This run uses the ASAP7 PDK with modified .lib files. The gates' delay, capacitance and power values were changed, so the results differ from those of the original ASAP7. The other PDK files (.lef, .gds, wire RC) are unchanged.

File: src/rtl/dqs_dly_scan.sv
// dqs_dly_scan: sweeps the 5-bit ODELAY tap through the odelay_pipe ld/set
// handshake. At each tap it compares the received DQS level against the
// expected level, finds the first contiguous passing window and programs the
// window centre back into the delay line.
module dqs_dly_scan #(
    parameter int unsigned SETTLE_CYCLES = 4,
    parameter int unsigned SAMPLES       = 8,
    parameter logic [4:0]  DEFAULT_DELAY = 5'd0
) (
    input  logic       clk,
    input  logic       rst,
    input  logic       start,
    input  logic       dly_ready,
    input  logic       sample_in,
    input  logic       expected_in,
    output logic [4:0] dly_data,
    output logic       ld,
    output logic       set,
    output logic       busy,
    output logic       done,
    output logic       found,
    output logic [4:0] win_first,
    output logic [4:0] win_last
);

    localparam logic [2:0] S_IDLE      = 3'd0;
    localparam logic [2:0] S_LOAD      = 3'd1;
    localparam logic [2:0] S_SET       = 3'd2;
    localparam logic [2:0] S_SETTLE    = 3'd3;
    localparam logic [2:0] S_SAMPLE    = 3'd4;
    localparam logic [2:0] S_APPLY_LD  = 3'd5;
    localparam logic [2:0] S_APPLY_SET = 3'd6;
    localparam logic [2:0] S_DONE      = 3'd7;

    localparam logic [7:0] SETTLE_LAST = 8'(SETTLE_CYCLES - 1);
    localparam logic [7:0] SAMPLE_LAST = 8'(SAMPLES - 1);

    logic [2:0] state_q, state_d;
    logic [4:0] cur_q, cur_d;
    logic [7:0] cnt_q, cnt_d;
    logic       fail_q, fail_d;
    logic       in_win_q, in_win_d;
    logic       found_q, found_d;
    logic [4:0] first_q, first_d;
    logic [4:0] last_q, last_d;
    logic [4:0] dly_q, dly_d;

    logic       mis;
    logic       tap_pass;
    logic [5:0] centre_sum;

    assign mis = sample_in ^ expected_in;

    // Next-state and datapath updates; dly_d is loaded on entry to each
    // ld-issuing state so the tap is already stable during the ld cycle.
    always_comb begin
        state_d    = state_q;
        cur_d      = cur_q;
        cnt_d      = cnt_q;
        fail_d     = fail_q;
        in_win_d   = in_win_q;
        found_d    = found_q;
        first_d    = first_q;
        last_d     = last_q;
        dly_d      = dly_q;
        tap_pass   = 1'b0;
        centre_sum = '0;
        case (state_q)
            S_IDLE: begin
                if (start && dly_ready) begin
                    state_d  = S_LOAD;
                    cur_d    = '0;
                    found_d  = 1'b0;
                    first_d  = '0;
                    last_d   = '0;
                    in_win_d = 1'b0;
                    dly_d    = '0;
                end
            end
            S_LOAD: begin
                state_d = S_SET;
            end
            S_SET: begin
                state_d = S_SETTLE;
                cnt_d   = '0;
            end
            S_SETTLE: begin
                if (cnt_q == SETTLE_LAST) begin
                    state_d = S_SAMPLE;
                    cnt_d   = '0;
                    fail_d  = 1'b0;
                end else begin
                    cnt_d = cnt_q + 8'd1;
                end
            end
            S_SAMPLE: begin
                if (cnt_q == SAMPLE_LAST) begin
                    // Last compare folds in combinationally: no extra cycle.
                    tap_pass = !(fail_q || mis);
                    if (tap_pass) begin
                        if (!in_win_q) begin
                            first_d  = cur_q;
                            in_win_d = 1'b1;
                            found_d  = 1'b1;
                        end
                        last_d = cur_q;
                    end
                    if ((!tap_pass && in_win_q) || (cur_q == 5'd31)) begin
                        state_d    = S_APPLY_LD;
                        // Uses the _d values so a pass on this final tap counts.
                        centre_sum = {1'b0, first_d} + {1'b0, last_d};
                        dly_d      = found_d ? centre_sum[5:1] : DEFAULT_DELAY;
                    end else begin
                        state_d = S_LOAD;
                        cur_d   = cur_q + 5'd1;
                        dly_d   = cur_q + 5'd1;
                    end
                end else begin
                    cnt_d  = cnt_q + 8'd1;
                    fail_d = fail_q || mis;
                end
            end
            S_APPLY_LD: begin
                state_d = S_APPLY_SET;
            end
            S_APPLY_SET: begin
                state_d = S_DONE;
            end
            S_DONE: begin
                state_d = S_IDLE;
            end
            default: begin
                state_d = S_IDLE;
            end
        endcase
    end

    // State and datapath registers with synchronous reset.
    always_ff @(posedge clk) begin
        if (rst) begin
            state_q  <= S_IDLE;
            cur_q    <= '0;
            cnt_q    <= '0;
            fail_q   <= 1'b0;
            in_win_q <= 1'b0;
            found_q  <= 1'b0;
            first_q  <= '0;
            last_q   <= '0;
            dly_q    <= '0;
        end else begin
            state_q  <= state_d;
            cur_q    <= cur_d;
            cnt_q    <= cnt_d;
            fail_q   <= fail_d;
            in_win_q <= in_win_d;
            found_q  <= found_d;
            first_q  <= first_d;
            last_q   <= last_d;
            dly_q    <= dly_d;
        end
    end

    assign dly_data  = dly_q;
    assign ld        = (state_q == S_LOAD) || (state_q == S_APPLY_LD);
    assign set       = (state_q == S_SET)  || (state_q == S_APPLY_SET);
    assign busy      = (state_q != S_IDLE) && (state_q != S_DONE);
    assign done      = (state_q == S_DONE);
    assign found     = found_q;
    assign win_first = first_q;
    assign win_last  = last_q;

endmodule

File: config.mk
export PLATFORM = asap7
export DESIGN_NAME = dqs_dly_scan
export DESIGN_NICKNAME = d
export VERILOG_FILES = /design/src/rtl/dqs_dly_scan.sv
export SDC_FILE = /design/constraint.sdc
export NUM_CORES = 1
export LEC_CHECK = 0
export ABC_CLOCK_PERIOD_IN_PS = 360
export BUFFER_PORTS_ARGS = -buffer_cell BUFx2_ASAP7_75t_R
export CORE_MARGIN = 1.2
export CORE_UTILIZATION = 45
export CORNER = TC
export DETAILED_ROUTE_END_ITERATION = 10
export GPL_TIMING_DRIVEN = 0
export PLACE_DENSITY = 0.63
export SLEW_MARGIN = 20
export SYNTH_ARGS = -nofsm -noshare
export SYNTH_HDL_FRONTEND = slang
export SYNTH_SLANG_ARGS = --single-unit
export TC_NLDM_LIB_FILES = /design/modified/asap7sc7p5t_AO_RVT_TT_nldm_211120.lib /design/modified/asap7sc7p5t_INVBUF_RVT_TT_nldm_220122.lib /design/modified/asap7sc7p5t_OA_RVT_TT_nldm_211120.lib /design/modified/asap7sc7p5t_SIMPLE_RVT_TT_nldm_211120.lib /design/modified/asap7sc7p5t_SEQ_RVT_TT_nldm_220123.lib
File: constraint.sdc
# times in ps, capacitances in fF
create_clock -name clk -period 360 [get_ports clk]
set_input_delay 18 -clock clk [delete_from_list [all_inputs] [get_ports clk]]
set_output_delay 18 -clock clk [all_outputs]
set_load 10 [all_outputs]
File: asap7_excerpts/config.mk
# Excerpt of asap7/config.mk
# The design's config.mk overrides what is set with ?=.
export DONT_USE_CELLS          = *x1p*_ASAP7* *xp*_ASAP7*
export DONT_USE_CELLS          += SDF* ICG*
export IO_PLACER_H             ?= M4
export IO_PLACER_V             ?= M5
export PLACE_DENSITY ?= 0.60
export MIN_ROUTING_LAYER       ?= M2
export MIN_CLK_ROUTING_LAYER   ?= M4
export MAX_ROUTING_LAYER       ?= M7
File: asap7_excerpts/tech.lef
# Excerpt of asap7/lef/asap7_tech_1x_201209.lef
LAYER M1
  TYPE ROUTING ;
  DIRECTION VERTICAL ;
  PITCH 0.036 ;
  WIDTH 0.018 ;
END M1
LAYER M2
  TYPE ROUTING ;
  DIRECTION HORIZONTAL ;
  WIDTH 0.018 ;
  PITCH 0.045 0.036 ;
END M2
LAYER M3
  TYPE ROUTING ;
  DIRECTION VERTICAL ;
  PITCH 0.036 ;
  WIDTH 0.018 ;
END M3
LAYER M4
  TYPE ROUTING ;
  DIRECTION HORIZONTAL ;
  PITCH 0.048 ;
  WIDTH 0.024 ;
END M4
LAYER M5
  TYPE ROUTING ;
  DIRECTION VERTICAL ;
  PITCH 0.048 ;
  WIDTH 0.024 ;
END M5
LAYER M6
  TYPE ROUTING ;
  DIRECTION HORIZONTAL ;
  PITCH 0.064 ;
  WIDTH 0.032 ;
END M6
LAYER M7
  TYPE ROUTING ;
  DIRECTION VERTICAL ;
  PITCH 0.064 ;
  WIDTH 0.032 ;
  TYPE ROUTING ;
  DIRECTION VERTICAL ;
END M7
# Excerpt of asap7/lef/asap7sc7p5t_28_R_1x_220121a.lef
SITE asap7sc7p5t
  CLASS CORE ;
  SIZE 0.054 BY 0.270 ;
END asap7sc7p5t
File: asap7_excerpts/setRC.tcl
# Excerpt of asap7/setRC.tcl
# kohm/um and fF/um, for estimates until the routed wires are extracted.
set_layer_rc -layer M2 -resistance 4.62311E-02 -capacitance 1.84542E-01
set_layer_rc -layer M3 -resistance 3.63251E-02 -capacitance 1.53955E-01
set_layer_rc -layer M4 -resistance 2.03083E-02 -capacitance 1.89434E-01
set_layer_rc -layer M5 -resistance 1.93005E-02 -capacitance 1.71593E-01
set_layer_rc -layer M6 -resistance 1.18619E-02 -capacitance 1.76146E-01
set_layer_rc -layer M7 -resistance 1.25311E-02 -capacitance 1.47030E-01
set_wire_rc -signal -resistance 3.23151E-02 -capacitance 1.73323E-01
set_wire_rc -clock -resistance 5.13971E-02 -capacitance 1.44549E-01
File: asap7_excerpts/modified/cells.lib
/* Modified .lib (not the original ASAP7 values) */
/* Excerpt of the modified library that the flow read. Cells: for some kinds of gate, the type with
   the most instances after synthesis of the first run. Some cells of the worst setup path after
   synthesis of the first run are included. Some of that path's arcs have their delay table, with
   only the index points near the path's slews and loads. Of an arc's conditions, only those that
   set its delay on the path are kept. Further tables are examples, with their first few index
   points only. Units and nominal conditions, the same in each file, are given once. Other cells,
   attributes and tables are omitted. */
/* /design/modified/asap7sc7p5t_AO_RVT_TT_nldm_211120.lib (modified) */
library (asap7sc7p5t_AO_RVT_TT_nldm_211120) {
  delay_model : table_lookup;
  capacitive_load_unit (1,ff);
  leakage_power_unit : "1pW";
  time_unit : "1ps";
  voltage_unit : "1V";
  nom_voltage : 0.7;
  lu_table_template (delay_template_7x7_x1) {
    variable_1 : input_net_transition;
    variable_2 : total_output_net_capacitance;
  }
  power_lut_template (power_template_7x7_x1) {
    variable_1 : input_transition_time;
    variable_2 : total_output_net_capacitance;
  }
  cell (AO21x1_ASAP7_75t_R) {
    area : 0.08748;
    leakage_power () {
      value : 154.093;
    }
    pin (Y) {
      direction : output;
      function : "(A1 * A2) + (B)";
      max_capacitance : 46.08;
      timing () {
        related_pin : "A2";
        timing_sense : positive_unate;
        timing_type : combinational;
        cell_rise (delay_template_7x7_x1) {
          index_1 ("40, 80");
          index_2 ("2.88, 5.76, 11.52");
          values ( \
            "30.6154, 40.8056, 60.8678", \
            "35.4983, 45.7517, 66.0286" \
          );
        }
      }
      internal_power () {
        related_pin : "B";
        when : "(!A1 * !A2)";
        rise_power (power_template_7x7_x1) {
          index_1 ("5, 10");
          index_2 ("0.72, 1.44");
          values ( \
            "0.104104, 0.10828", \
            "0.0998194, 0.103759" \
          );
        }
      }
    }
    pin (A1) {
      direction : input;
      capacitance : 0.572706;
    }
    pin (A2) {
      direction : input;
      capacitance : 0.587121;
    }
    pin (B) {
      direction : input;
      capacitance : 0.587859;
    }
  }
}
/* /design/modified/asap7sc7p5t_INVBUF_RVT_TT_nldm_220122.lib (modified) */
library (asap7sc7p5t_INVBUF_RVT_TT_nldm_211120) {
  lu_table_template (delay_template_7x7_x1) {
    variable_1 : input_net_transition;
    variable_2 : total_output_net_capacitance;
  }
  cell (BUFx2_ASAP7_75t_R) {
    area : 0.0729;
    leakage_power () {
      value : 181.447;
    }
    pin (Y) {
      direction : output;
      function : "A";
      max_capacitance : 92.16;
      timing () {
        related_pin : "A";
        timing_sense : positive_unate;
        timing_type : combinational;
        cell_rise (delay_template_7x7_x1) {
          index_1 ("5, 10");
          index_2 ("1.44, 2.88");
          values ( \
            "12.5115, 14.9611", \
            "13.8249, 16.223" \
          );
        }
      }
    }
    pin (A) {
      direction : input;
      capacitance : 0.550307;
    }
  }
  cell (INVx1_ASAP7_75t_R) {
    area : 0.04374;
    leakage_power () {
      value : 48.6009;
    }
    pin (Y) {
      direction : output;
      function : "!A";
      max_capacitance : 46.08;
      timing () {
        related_pin : "A";
        timing_sense : negative_unate;
        timing_type : combinational;
        cell_fall (delay_template_7x7_x1) {
          index_1 ("20, 40");
          index_2 ("2.88, 5.76");
          values ( \
            "13.6173, 20.4958", \
            "18.1916, 25.9363" \
          );
        }
      }
    }
    pin (A) {
      direction : input;
      capacitance : 0.743914;
    }
  }
}
/* /design/modified/asap7sc7p5t_OA_RVT_TT_nldm_211120.lib (modified) */
library (asap7sc7p5t_OA_RVT_TT_nldm_211120) {
  lu_table_template (delay_template_7x7_x1) {
    variable_1 : input_net_transition;
    variable_2 : total_output_net_capacitance;
  }
  cell (OA21x2_ASAP7_75t_R) {
    area : 0.10206;
    leakage_power () {
      value : 216.943;
    }
    pin (Y) {
      direction : output;
      function : "(A1 * B) + (A2 * B)";
      max_capacitance : 92.16;
      timing () {
        related_pin : "A1";
        timing_sense : positive_unate;
        timing_type : combinational;
        cell_rise (delay_template_7x7_x1) {
          index_1 ("5, 10");
          index_2 ("1.44, 2.88");
          values ( \
            "22.7177, 26.6897", \
            "24.3557, 28.3251" \
          );
        }
      }
    }
    pin (A1) {
      direction : input;
      capacitance : 0.776558;
    }
    pin (A2) {
      direction : input;
      capacitance : 0.818847;
    }
    pin (B) {
      direction : input;
      capacitance : 0.801716;
    }
  }
}
/* /design/modified/asap7sc7p5t_SIMPLE_RVT_TT_nldm_211120.lib (modified) */
library (asap7sc7p5t_SIMPLE_RVT_TT_nldm_211120) {
  lu_table_template (delay_template_7x7_x1) {
    variable_1 : input_net_transition;
    variable_2 : total_output_net_capacitance;
  }
  power_lut_template (power_template_7x7_x1) {
    variable_1 : input_transition_time;
    variable_2 : total_output_net_capacitance;
  }
  cell (AND2x2_ASAP7_75t_R) {
    area : 0.08748;
    leakage_power () {
      value : 158.773;
    }
    pin (Y) {
      direction : output;
      function : "(A * B)";
      max_capacitance : 92.16;
      timing () {
        related_pin : "B";
        timing_sense : positive_unate;
        timing_type : combinational;
        cell_fall (delay_template_7x7_x1) {
          index_1 ("40, 80, 160");
          index_2 ("1.44, 2.88");
          values ( \
            "21.8911, 24.1622", \
            "28.3514, 30.7709", \
            "37.4203, 40.1253" \
          );
        }
      }
      internal_power () {
        related_pin : "B";
        rise_power (power_template_7x7_x1) {
          index_1 ("5, 10");
          index_2 ("1.44, 2.88");
          values ( \
            "0.159338, 0.166552", \
            "0.156261, 0.163395" \
          );
        }
      }
    }
    pin (A) {
      direction : input;
      capacitance : 0.710489;
    }
    pin (B) {
      direction : input;
      capacitance : 0.773693;
    }
  }
  cell (FAx1_ASAP7_75t_R) {
    area : 0.20412;
    leakage_power () {
      value : 254.627;
    }
    pin (CON) {
      direction : output;
      function : "(!A * !B) + (!A * !CI) + (!B * !CI)";
      max_capacitance : 46.08;
      timing () {
        related_pin : "B";
        timing_sense : negative_unate;
        timing_type : combinational;
        when : "(!A * CI)";
        cell_rise (delay_template_7x7_x1) {
          index_1 ("5, 10, 20");
          index_2 ("0.72, 1.44, 2.88");
          values ( \
            "18.2419, 23.3457, 33.3245", \
            "19.3884, 24.5207, 34.5709", \
            "22.1507, 27.3312, 37.3873" \
          );
        }
      }
    }
    pin (SN) {
      direction : output;
      function : "(A * B * !CI) + (A * !B * CI) + (!A * B * CI) + (!A * !B * !CI)";
      max_capacitance : 46.08;
    }
    pin (A) {
      direction : input;
      capacitance : 2.68563;
    }
    pin (B) {
      direction : input;
      capacitance : 2.93516;
    }
    pin (CI) {
      direction : input;
      capacitance : 2.19686;
    }
  }
  cell (NAND2x1_ASAP7_75t_R) {
    area : 0.08748;
    leakage_power () {
      value : 90.3231;
    }
    pin (Y) {
      direction : output;
      function : "(!A) + (!B)";
      max_capacitance : 46.08;
      timing () {
        related_pin : "B";
        timing_sense : negative_unate;
        timing_type : combinational;
        cell_rise (delay_template_7x7_x1) {
          index_1 ("10, 20");
          index_2 ("2.88, 5.76");
          values ( \
            "16.9476, 27.2271", \
            "20.1598, 30.3939" \
          );
        }
      }
    }
    pin (A) {
      direction : input;
      capacitance : 1.20802;
    }
    pin (B) {
      direction : input;
      capacitance : 1.2082;
    }
  }
  cell (NOR2x1_ASAP7_75t_R) {
    area : 0.08748;
    leakage_power () {
      value : 164.126;
    }
    pin (Y) {
      direction : output;
      function : "(!A * !B)";
      max_capacitance : 46.08;
      timing () {
        related_pin : "A";
        timing_sense : negative_unate;
        timing_type : combinational;
        cell_rise (delay_template_7x7_x1) {
          index_1 ("5, 10");
          index_2 ("0.72, 1.44, 2.88");
          values ( \
            "7.97669, 10.388, 15.1384", \
            "9.26898, 11.6994, 16.4744" \
          );
        }
      }
    }
    pin (A) {
      direction : input;
      capacitance : 1.45197;
    }
    pin (B) {
      direction : input;
      capacitance : 1.47491;
    }
  }
  cell (OR3x1_ASAP7_75t_R) {
    area : 0.08748;
    leakage_power () {
      value : 162.01;
    }
    pin (Y) {
      direction : output;
      function : "(A) + (B) + (C)";
      max_capacitance : 46.08;
      timing () {
        related_pin : "A";
        timing_sense : positive_unate;
        timing_type : combinational;
        cell_rise (delay_template_7x7_x1) {
          index_1 ("5, 10, 20");
          index_2 ("0.72, 1.44, 2.88");
          values ( \
            "15.0343, 18.4924, 25.0642", \
            "16.9279, 20.3794, 26.9616", \
            "20.1766, 23.6365, 30.2259" \
          );
        }
      }
    }
    pin (A) {
      direction : input;
      capacitance : 0.615169;
    }
    pin (B) {
      direction : input;
      capacitance : 0.575184;
    }
    pin (C) {
      direction : input;
      capacitance : 0.575482;
    }
  }
  cell (XNOR2x2_ASAP7_75t_R) {
    area : 0.16038;
    pin (Y) {
      direction : output;
      function : "(A * B) + (!A * !B)";
      max_capacitance : 92.16;
      timing () {
        related_pin : "B";
        timing_sense : negative_unate;
        timing_type : combinational;
        when : "!A";
        cell_rise (delay_template_7x7_x1) {
          index_1 ("10, 20");
          index_2 ("1.44, 2.88");
          values ( \
            "38.0639, 42.2628", \
            "41.8844, 46.1151" \
          );
        }
      }
    }
    pin (A) {
      direction : input;
      capacitance : 1.12828;
    }
    pin (B) {
      direction : input;
      capacitance : 1.0908;
    }
  }
  cell (XOR2x2_ASAP7_75t_R) {
    area : 0.16038;
    leakage_power () {
      value : 263.225;
    }
    pin (Y) {
      direction : output;
      function : "(A * !B) + (!A * B)";
      max_capacitance : 92.16;
    }
    pin (A) {
      direction : input;
      capacitance : 1.06817;
    }
    pin (B) {
      direction : input;
      capacitance : 1.12756;
    }
  }
}
/* /design/modified/asap7sc7p5t_SEQ_RVT_TT_nldm_220123.lib (modified) */
library (asap7sc7p5t_SEQ_RVT_TT_nldm_220123) {
  lu_table_template (delay_template_7x7) {
    variable_1 : input_net_transition;
    variable_2 : total_output_net_capacitance;
  }
  power_lut_template (passive_power_template_7x1) {
    variable_1 : input_transition_time;
  }
  cell (DFFHQNx1_ASAP7_75t_R) {
    area : 0.2916;
    leakage_power () {
      value : 468.663;
    }
    pin (QN) {
      direction : output;
      function : "IQN";
      max_capacitance : 46.08;
      timing () {
        related_pin : "CLK";
        timing_sense : non_unate;
        timing_type : rising_edge;
        cell_fall (delay_template_7x7) {
          index_1 ("5, 10");
          index_2 ("2.88, 5.76, 11.52");
          values ( \
            "63.071, 76.3672, 98.443", \
            "64.9309, 78.2275, 100.298" \
          );
        }
      }
    }
    pin (CLK) {
      direction : input;
      capacitance : 0.640894;
      internal_power () {
        when : "(!D * !QN)";
        fall_power (passive_power_template_7x1) {
          index_1 ("5, 10");
          values ( \
            "0.487761, 0.484844" \
          );
        }
      }
    }
    pin (D) {
      direction : input;
      capacitance : 0.75441;
    }
    ff (IQN,IQNN) {
      clocked_on : "CLK";
      next_state : "!D";
    }
  }
}
The following results are with the modified .lib, not the original.
[Cells and area after synthesis of the first run, for the excerpt's cell types]
Cells by type
  DFFHQNx1: count 34, total area 9.914 sq um
  INVx1: count 34, total area 1.487 sq um
  AO21x1: count 24, total area 2.100 sq um
  AND2x2: count 21, total area 1.837 sq um
  BUFx2: count 18, total area 1.312 sq um
  NOR2x1: count 16, total area 1.400 sq um
  OA21x2: count 13, total area 1.327 sq um
  NAND2x1: count 13, total area 1.137 sq um
  OR3x1: count 12, total area 1.050 sq um
  XOR2x2: count 9, total area 1.443 sq um
  XNOR2x2: count 3, total area 0.481 sq um
  FAx1: count 1, total area 0.204 sq um
  types not in the excerpt (22): count 91, total area 10.454 sq um
  total: count 289, total area 34.146 sq um

[Cell delays on the worst setup path before layout of the first run]
Ideal clock, no wire load.
Start of the path
  kind: reg2reg
  clock arrival at the launching flip-flop: 0.0 ps
Arcs
  DFFHQNx1: timing arc CLK -> QN, edges rise -> fall, input transition 0.0 ps, load 3.80 fF, arc delay 65.4 ps, arrival at the output 65.4 ps
  AND2x2: timing arc B -> Y, edges fall -> fall, input transition 43.6 ps, load 2.79 fF, arc delay 24.6 ps, arrival at the output 90.1 ps
  NAND2x1: timing arc B -> Y, edges fall -> rise, input transition 10.8 ps, load 5.57 fF, arc delay 26.8 ps, arrival at the output 116.9 ps
  AO21x1: timing arc A2 -> Y, edges rise -> rise, input transition 53.9 ps, load 3.15 fF, arc delay 33.3 ps, arrival at the output 150.2 ps
  INVx1: timing arc A -> Y, edges rise -> fall, input transition 28.3 ps, load 2.94 fF, arc delay 15.7 ps, arrival at the output 165.8 ps
  FAx1: timing arc B -> CON, edges fall -> rise, input transition 18.7 ps, load 1.75 fF, arc delay 29.1 ps, arrival at the output 195.0 ps
  XOR2x2: timing arc A -> Y, edges rise -> fall, input transition 44.5 ps, load 0.97 fF, arc delay 43.6 ps, arrival at the output 238.6 ps
  XNOR2x2: timing arc B -> Y, edges fall -> rise, input transition 13.6 ps, load 0.46 fF, arc delay 36.6 ps, arrival at the output 275.1 ps
  AO32x1: timing arc B1 -> Y, edges rise -> rise, input transition 10.9 ps, load 0.41 fF, arc delay 20.2 ps, arrival at the output 295.4 ps
  AO32x1: timing arc B2 -> Y, edges rise -> rise, input transition 10.2 ps, load 0.75 fF, arc delay 21.2 ps, arrival at the output 316.5 ps
End of the path
  data arrival time: 316.5 ps
  required time: 338.1 ps
  slack: 21.6 ps

The following results are with the modified .lib, not the original.
==> results.json, run 1 <==
{
  "outcome": "finished, final reports clean",
  "arrival_ps": 377,
  "drc_errors": 0,
  "seq_power_share": 0.444,
  "grt_pass1_vias": 2415,
  "routed_wl_um": 672,
  "synth.avg_cell_area_um2": 0.118,
  "criticalPathCategory": "reg2reg",
  "yosysTopAreaCell": "DFFHQNx1",
  "worst-path-buf-inv": 2,
  "synthFlopType": "DFFHQNx1",
  "clock_skew_ps": 3.71,
  "p_comb_frac": 0.269,
  "finalSetupTns_ps": 0,
  "core_um2": 72.3,
  "fin_crit_ps": 350,
  "crit_family": "simple AND/OR/NAND/NOR gates",
  "maxUsedRoutingLayer": "M5",
  "netlist_instances": 289,
  "leakage_uw": 0.0535,
  "period_share": 0.971,
  "io_buffers": 24,
  "p_int_uw": 134,
  "cts_buffer_depth": 2,
  "synth_commonest_cells": "34 x DFFHQNx1, 34 x INVx1, 24 x AO21x1",
  "cts_sinks": 34,
  "grt_max_degree": 11,
  "grt_pass1_wl_um": 1110,
  "worst_path_most_repeated_cell": "BUFx2",
  "syn-num-nets": 296,
  "timing.hold.ws_ps": 9.20,
  "clockPowerShare": 0.288,
  "total_power_uw": 216,
  "p_sw_uw": 82.5,
  "h-tree-depth": 2,
  "swShare": 0.381,
  "initial_core_util": 0.472,
  "cp-start-kind": "flip-flop",
  "synthDistinctLibCells": 34,
  "maxSlewViolCount": 0,
  "end_kind": "flip-flop",
  "synth_top_area_frac": 0.290,
  "layout.nets": 330,
  "tritoncts": "built",
  "via_per_inst": 6.77,
  "drive_gt1_frac": 0.368,
  "ant_nets": 0,
  "ys_ff_latch": 34,
  "timing.slew.headroom": 0.771,
  "crit_fanout": 10,
  "cpMaxStageDelayCell": "OR5x1",
  "crit_chain": "BUFx2 -> NAND2x1 -> OR2x2 -> BUFx2 -> AO21x1 -> OR5x1 -> XOR2x2 -> AND2x2",
  "clockRootBuffer": "BUFx2",
  "grt.total_usage": 0.0691,
  "hold_viol": 0,
  "synth-warning-count": 1,
  "cp.required_ps": 387,
  "syn-cell-area_um2": 34.1,
  "timing.final.ws_setup_ps": 10.3,
  "critical-path-max-stage-delay_ps": 73,
  "ir_drop_mv": 1.21,
  "num_io_pins": 26,
  "wl_m2_um": 277,
  "grt_overflow": 0,
  "wl_m4_um": 29,
  "tightest_slew_ps": 73.3,
  "clk_pin_slew_ps": 26,
  "max_freq_mhz": 2860,
  "cts_buffers": 5,
  "hpwl_um": 515,
  "rows": 31,
  "place_ws_ps": 1.03,
  "rsz0062_at_grt": "false",
  "vias": 2607,
  "chipWidth_um": 11.1,
  "maxCapViolCount": 0,
  "drt-initial-drc-count": 50,
  "dieArea_um2": 123,
  "gp_congestion": 0.558,
  "n_antenna_cell": 0,
  "synth-async-reset-ratio": 0,
  "powerDensity_nw_per_um2": 5620,
  "dr.pass1.iters": 2,
  "insertion_delay_ps": 39,
  "area_growth_pct": 12.8,
  "synthTopCellsByArea": "DFFHQNx1 29%, AO21x1 6.1%, AND2x2 5.4%",
  "die_h_um": 11.1,
  "hp-class": "in2reg",
  "setup_viol": 0,
  "route.m3.wl_um": 345,
  "drt-wirelength-per-cell_um": 1.75,
  "seq_area_frac_synth": 0.290,
  "r2r_slack_ps": 10
}
-- layer usage --
layer | vias to the layer above | track usage
M6 | 0 | 0
M1 | 1057 | -
M4 | 23 | 0.0163
M3 | 104 | 0.146
M7 | - | 0
M5 | 0 | 0.0196
M2 | 1423 | 0.151
-- kinds of logic after synthesis --
group | Yosys count | share of synthesized area
buffers and inverters | 56 | 0.0939
adders and majority gates | 2 | 0.00982
AOI/OAI and AO/OA | 80 | 0.266
DFF | 34 | 0.290
xor gates and xnor gates | 13 | 0.0615
and+or+nand+nor | 104 | 0.278
-- flip-flops by register name, indices dropped and copies added, names as in the netlist --
name	count
in_win_q	1
cur_q	5
cnt_q	8
state_q	3
fail_q	1
win_last	5
dly_data	5
win_first	5
found	1
-- repair_timing --
item | 4_1_cts | 5_1_grt
endpoints found under the hold margin | 2 | 0
setup buffers | 2 | 0
endpoints found under the setup margin | 1 | 1
hold buffers | 1 | 0
gates resized for setup | 0 | 1
-- path summary, 6_finish.rpt --
kind,startpoint,end,cells past startpoint
setup / recovery,state_q[1],cnt_q[6],8
hold / removal,rst,fail_q,4
setup reg to reg,state_q[1],cnt_q[6],8
hold reg to reg,dly_data[3],dly_data[3],2
-- cell usage in the layout (no fill, tap or decap), types with 5 or more instances in the layout --
master,synthesis,final
BUFx2,18,48
INVx1,34,34
DFFHQNx1,34,34
AO21x1,24,23
AND2x2,21,21
AND3x1,17,17
NOR2x1,16,16
NAND2x1,13,13
OA21x2,13,13
OR3x1,12,12
OR2x2,9,9
XOR2x2,9,9
OAI22x1,8,8
AOI21x1,8,8
BUFx3,3,7
AND4x1,7,7
AO32x1,6,6
OAI21x1,5,5
-- power by group through the flow --
stage	logic (µW)	clock network, µW	registers (µW)
6_report	58.1	62.3	96.0
5_1_grt	60.5	67.4	96.0
4_1_cts	57.9	63.8	96.0
3_5_place_dp	57.6	0	100
3_3_place_gp	57.4	0	100
2_1_floorplan	50.3	0	100
-- final cells by class --
cell class / count / area [µm²]
Buffer: 22 / 1.72
Inverter: 34 / 1.49
Sequential cell: 34 / 9.91
Timing Repair Buffer: 27 / 2.00
Fill cell: 428 / 33.8
Tap cell: 62 / 1.81
Clock buffer: 7 / 0.539
Multi-Input combinational cell: 199 / 21.0
-- through the flow --
step	area [µm²]	cells	util
final	38.5	385	0.532
after global routing	38.5	385	0.532
after CTS	38.5	385	0.532
after detailed placement	37.7	375	0.521
after global placement	37.7	375	0.521
after floorplan	34.1	289	-
-- tightest hold or removal path, stage by stage --
cell and delay [ps]:
BUFx2 10, BUFx2 16, AO221x1 17, INVx1 5
No activity file was read; power rests on OpenSTA's default activity.
==> run 2: changes to the inputs <==
Settings changed: SETUP_SLACK_MARGIN from default to 40.0.
The following results are with the modified .lib, not the original.
==> results.json, run 2 (same netlist as run 1, synthesis figures left out) <==
{
  "crit_family": "XOR/XNOR gates",
  "dr.pass1.iters": 3,
  "insertion_delay_ps": 41,
  "timing.slew.headroom": 0.680,
  "max_freq_mhz": 3030,
  "io_buffers": 24,
  "outcome": "finished, final reports clean",
  "wl_m2_um": 275,
  "cts_buffer_depth": 2,
  "dieArea_um2": 123,
  "setup_viol": 0,
  "drive_gt1_frac": 0.434,
  "cpMaxStageDelayCell": "DFFHQNx2",
  "route.m3.wl_um": 367,
  "arrival_ps": 368,
  "most-common-layout-cells": "45 x BUFx2, 33 x DFFHQNx1, 31 x INVx1",
  "period_share": 0.917,
  "core_um2": 72.3,
  "leakage_uw": 0.0594,
  "hp-class": "in2reg",
  "fin_crit_ps": 330,
  "area_growth_pct": 19.1,
  "initial_core_util": 0.472,
  "grt_overflow": 0,
  "worst-path-buf-inv": 2,
  "design_area_um2": 40.7,
  "cp.required_ps": 398,
  "final_common_cell": "BUFx2",
  "rsz0062_at_grt": "true",
  "end_kind": "flip-flop",
  "grt_pass1_wl_um": 1160,
  "cts_buffers": 5,
  "routed_wl_um": 708,
  "drc_errors": 0,
  "worst_path_most_repeated_cell": "AO32x1",
  "finalSetupTns_ps": 0,
  "ant_nets": 0,
  "tightest_slew_ps": 102,
  "powerDensity_nw_per_um2": 5780,
  "nFillCells": 439,
  "largest_register_ffs": 8,
  "cp-start-kind": "flip-flop",
  "crit_chain": "BUFx3 -> AND2x4 -> AND3x1 -> AO21x2 -> INVx2 -> FAx1 -> XOR2x2 -> XNOR2x2 -> AO32x1 -> AO32x1",
  "drt-wirelength-per-cell_um": 1.76,
  "rows": 31,
  "die_h_um": 11.1,
  "gp_congestion": 0.561,
  "via_per_inst": 6.77,
  "regMostFlops": "cnt_q",
  "tritoncts": "built",
  "ir_drop_mv": 1.61,
  "grt_pass1_vias": 2476,
  "num_io_pins": 26,
  "vias": 2728,
  "wl_m4_um": 42,
  "hold_viol": 0,
  "layout.nets": 347,
  "n_antenna_cell": 0,
  "critical-path-max-stage-delay_ps": 70,
  "clock_skew_ps": 4.53,
  "hpwl_um": 525,
  "grt_max_degree": 11,
  "clockRootBuffer": "BUFx2",
  "grt.total_usage": 0.0722,
  "maxUsedRoutingLayer": "M5",
  "timing.final.ws_setup_ps": 29.7,
  "h-tree-depth": 2,
  "crit_fanout": 3,
  "maxCapViolCount": 0,
  "chipWidth_um": 11.1,
  "cts_sinks": 34,
  "place_ws_ps": 4.42,
  "drt-initial-drc-count": 57,
  "total_power_uw": 235,
  "criticalPathCategory": "reg2reg",
  "maxSlewViolCount": 0,
  "clk_pin_slew_ps": 30,
  "place_area_um2": 37.9
}
[run 2: layout make-up]
cell class	instances	area (µm²)	share of cell area
buffer	22	1.85	0.0455
clock buffer	7	0.656	0.0161
clock inverter	1	0.0729	0.00179
inverter	34	1.53	0.0376
multi-input combinational	199	21.3	0.525
sequential	34	9.93	0.244
tap	62	1.81	0.0445
timing repair buffer	44	3.48	0.0857
[run 2: worst min-delay path: stages]
cell     delay [ps]
BUFx2            10
BUFx2            15
AO221x1          16
INVx1             5
[run 2: power breakdown]
part           total, µW  switching [µW]  internal, µW
sequential          96.0           0.276          95.7
clock               76.0            48.5          27.5
combinational       63.1            41.6          21.5
[run 2: worst paths after layout]
check	from	to	slack [ps]	cells past startpoint
setup / recovery	fail_q	dly_data[1]	30	10
hold / removal	rst	fail_q	3	4
setup reg to reg	fail_q	dly_data[1]	30	10
hold reg to reg	dly_data[2]	dly_data[2]	65	2
[run 2: what timing repair did]
action                                  in CTS  in global routing
hold buffers                                 1                  0
endpoints found under the setup margin      13                  5
resized for setup                            8                  3
endpoints found under the hold margin        3                  0
pin swaps                                    6                  9
setup buffers                               14                  5
[run 2: through the flow]
step / hold WS (ps) / utilization / cells
floorplan: 41.4 / - / 289
global placement: 44.5 / 0.524 / 375
detailed placement: 44.2 / 0.524 / 375
CTS: 3.32 / 0.555 / 398
global route: 2.54 / 0.562 / 403
finish: 3.29 / 0.562 / 403
[run 2: metal layers]
layer  up-vias  global-route usage
M1        1092                   -
M2        1493               0.154
M3         121               0.155
M4          22              0.0167
M5           0              0.0220
M6           0                   0
M7           -                   0
==> run 3: changes to the inputs <==
Settings changed: GPL_TIMING_DRIVEN 0 to 1.
The following results are with the modified .lib, not the original.
==> results.json, run 3 (same netlist as run 1, synthesis figures left out) <==
{
  "io_buffers": 25,
  "wl_m2_um": 279,
  "route.m3.wl_um": 357,
  "grt_overflow": 0,
  "die_h_um": 11.1,
  "fin_crit_ps": 326,
  "cts_buffers": 5,
  "cp-start-kind": "flip-flop",
  "ant_nets": 0,
  "min-delay-start": "rst",
  "insertion_delay_ps": 41,
  "gp_congestion": 0.576,
  "tightest_slew_ps": 120,
  "dieArea_um2": 123,
  "layout.nets": 340,
  "arrival_ps": 366,
  "maxCapViolCount": 0,
  "cts_sinks": 34,
  "initial_core_util": 0.472,
  "total_power_uw": 250,
  "num_io_pins": 26,
  "clockRootBuffer": "BUFx2",
  "rows": 31,
  "startpoint": "in_win_q",
  "timing.slew.headroom": 0.624,
  "regMostFlops": "cnt_q",
  "nFillCells": 400,
  "grt_max_degree": 20,
  "cp.required_ps": 400,
  "ir_drop_mv": 1.82,
  "end_kind": "flip-flop",
  "wl_m4_um": 42,
  "setup_viol": 0,
  "grt_pass1_wl_um": 1130,
  "cts_buffer_depth": 2,
  "h-tree-depth": 2,
  "crit_fanout": 4,
  "maxSlewViolCount": 0,
  "leakage_uw": 0.0597,
  "dr.pass1.iters": 4,
  "final_common_cell": "BUFx3",
  "hp-class": "in2reg",
  "drc_errors": 0,
  "rsz0062_at_grt": "true",
  "clk_pin_slew_ps": 32,
  "area_growth_pct": 18.5,
  "clock_skew_ps": 5.03,
  "max_freq_mhz": 3060,
  "most-common-layout-cells": "33 x BUFx3, 31 x INVx1, 31 x BUFx2, 31 x DFFHQNx1, 22 x AO21x1",
  "r2r-start": "in_win_q",
  "n_antenna_cell": 0,
  "criticalPathCategory": "reg2reg",
  "via_per_inst": 6.82,
  "drt-initial-drc-count": 53,
  "core_um2": 72.3,
  "tritoncts": "built",
  "powerDensity_nw_per_um2": 6190,
  "largest_register_ffs": 8,
  "vias": 2702,
  "chipWidth_um": 11.1,
  "routed_wl_um": 706,
  "drt-wirelength-per-cell_um": 1.78,
  "hpwl_um": 534,
  "hold_viol": 0,
  "period_share": 0.906,
  "drive_gt1_frac": 0.422,
  "grt.total_usage": 0.0706,
  "grt_pass1_vias": 2388,
  "finalSetupTns_ps": 0,
  "outcome": "finished, final reports clean"
}
[run 3: layout make-up]
type / count / area [µm²] / share of cell area
Multi-Input combinational cell: 199 / 21.3 / 0.527
Timing Repair Buffer: 59 / 4.84 / 0.120
Clock buffer: 7 / 0.889 / 0.0220
Sequential cell: 34 / 9.96 / 0.246
Clock inverter: 1 / 0.102 / 0.00252
Tap cell: 62 / 1.81 / 0.0447
Inverter: 34 / 1.53 / 0.0378
[run 3: worst max-delay path, cell delays in order, from the launching register on]
cell      delay [ps]
DFFHQNx1          72
BUFx3             21
AND2x4            15
AND3x1            12
AO21x2            26
INVx2              9
FAx1              20
XOR2x2            52
XNOR2x2           44
AO32x1            27
AO32x1            27
[run 3: power by group]
| part | leakage (µW) | internal, µW | switching, µW | total, µW |
|---|---|---|---|---|
| logic | 0.0426 | 20.5 | 40.2 | 60.7 |
| registers | 0.0155 | 95.7 | 1.05 | 96.8 |
| clock network | 0.00166 | 42.1 | 50.8 | 92.9 |
[run 3: worst paths after layout]
kind,to,slack (ps),depth (start not counted)
worst max-delay path,dly_data[1],34,10
worst min-delay path,cnt_q[4],11,3
worst max register to register,dly_data[1],34,10
worst min register to register,dly_data[3],64,2
[run 3: stage by stage]
step / instances / hold slack, ps / worst slack (ps) / cell area (µm²) / util
final: 396 / 10.8 / 33.7 / 40.5 / 0.560
after floorplan: 289 / 41.4 / 31.5 / 34.4 / -
after CTS: 387 / 10.3 / 33.5 / 39.4 / 0.545
after detailed placement: 372 / 50.9 / 22.4 / 37.8 / 0.523
after global routing: 396 / 11.2 / 23.7 / 40.5 / 0.560
after global placement: 372 / 50.7 / 24.4 / 37.8 / 0.523
[run 3: repair_timing]
action / in CTS / in global routing
resized for setup: 2 / 7
setup endpoints to repair: 5 / 5
hold buffers: 1 / 0
pin swaps: 3 / 13
setup buffers: 6 / 9
endpoints found under the hold margin: 1 / 0
[run 3: routing by layer]
layer | track usage | vias up | share of wire
M7 | 0 | - | 0
M6 | 0 | 0 | 0
M5 | 0.0237 | 0 | 0.038
M4 | 0.0170 | 29 | 0.059
M3 | 0.145 | 141 | 0.51
M2 | 0.155 | 1455 | 0.40
M1 | - | 1077 | -
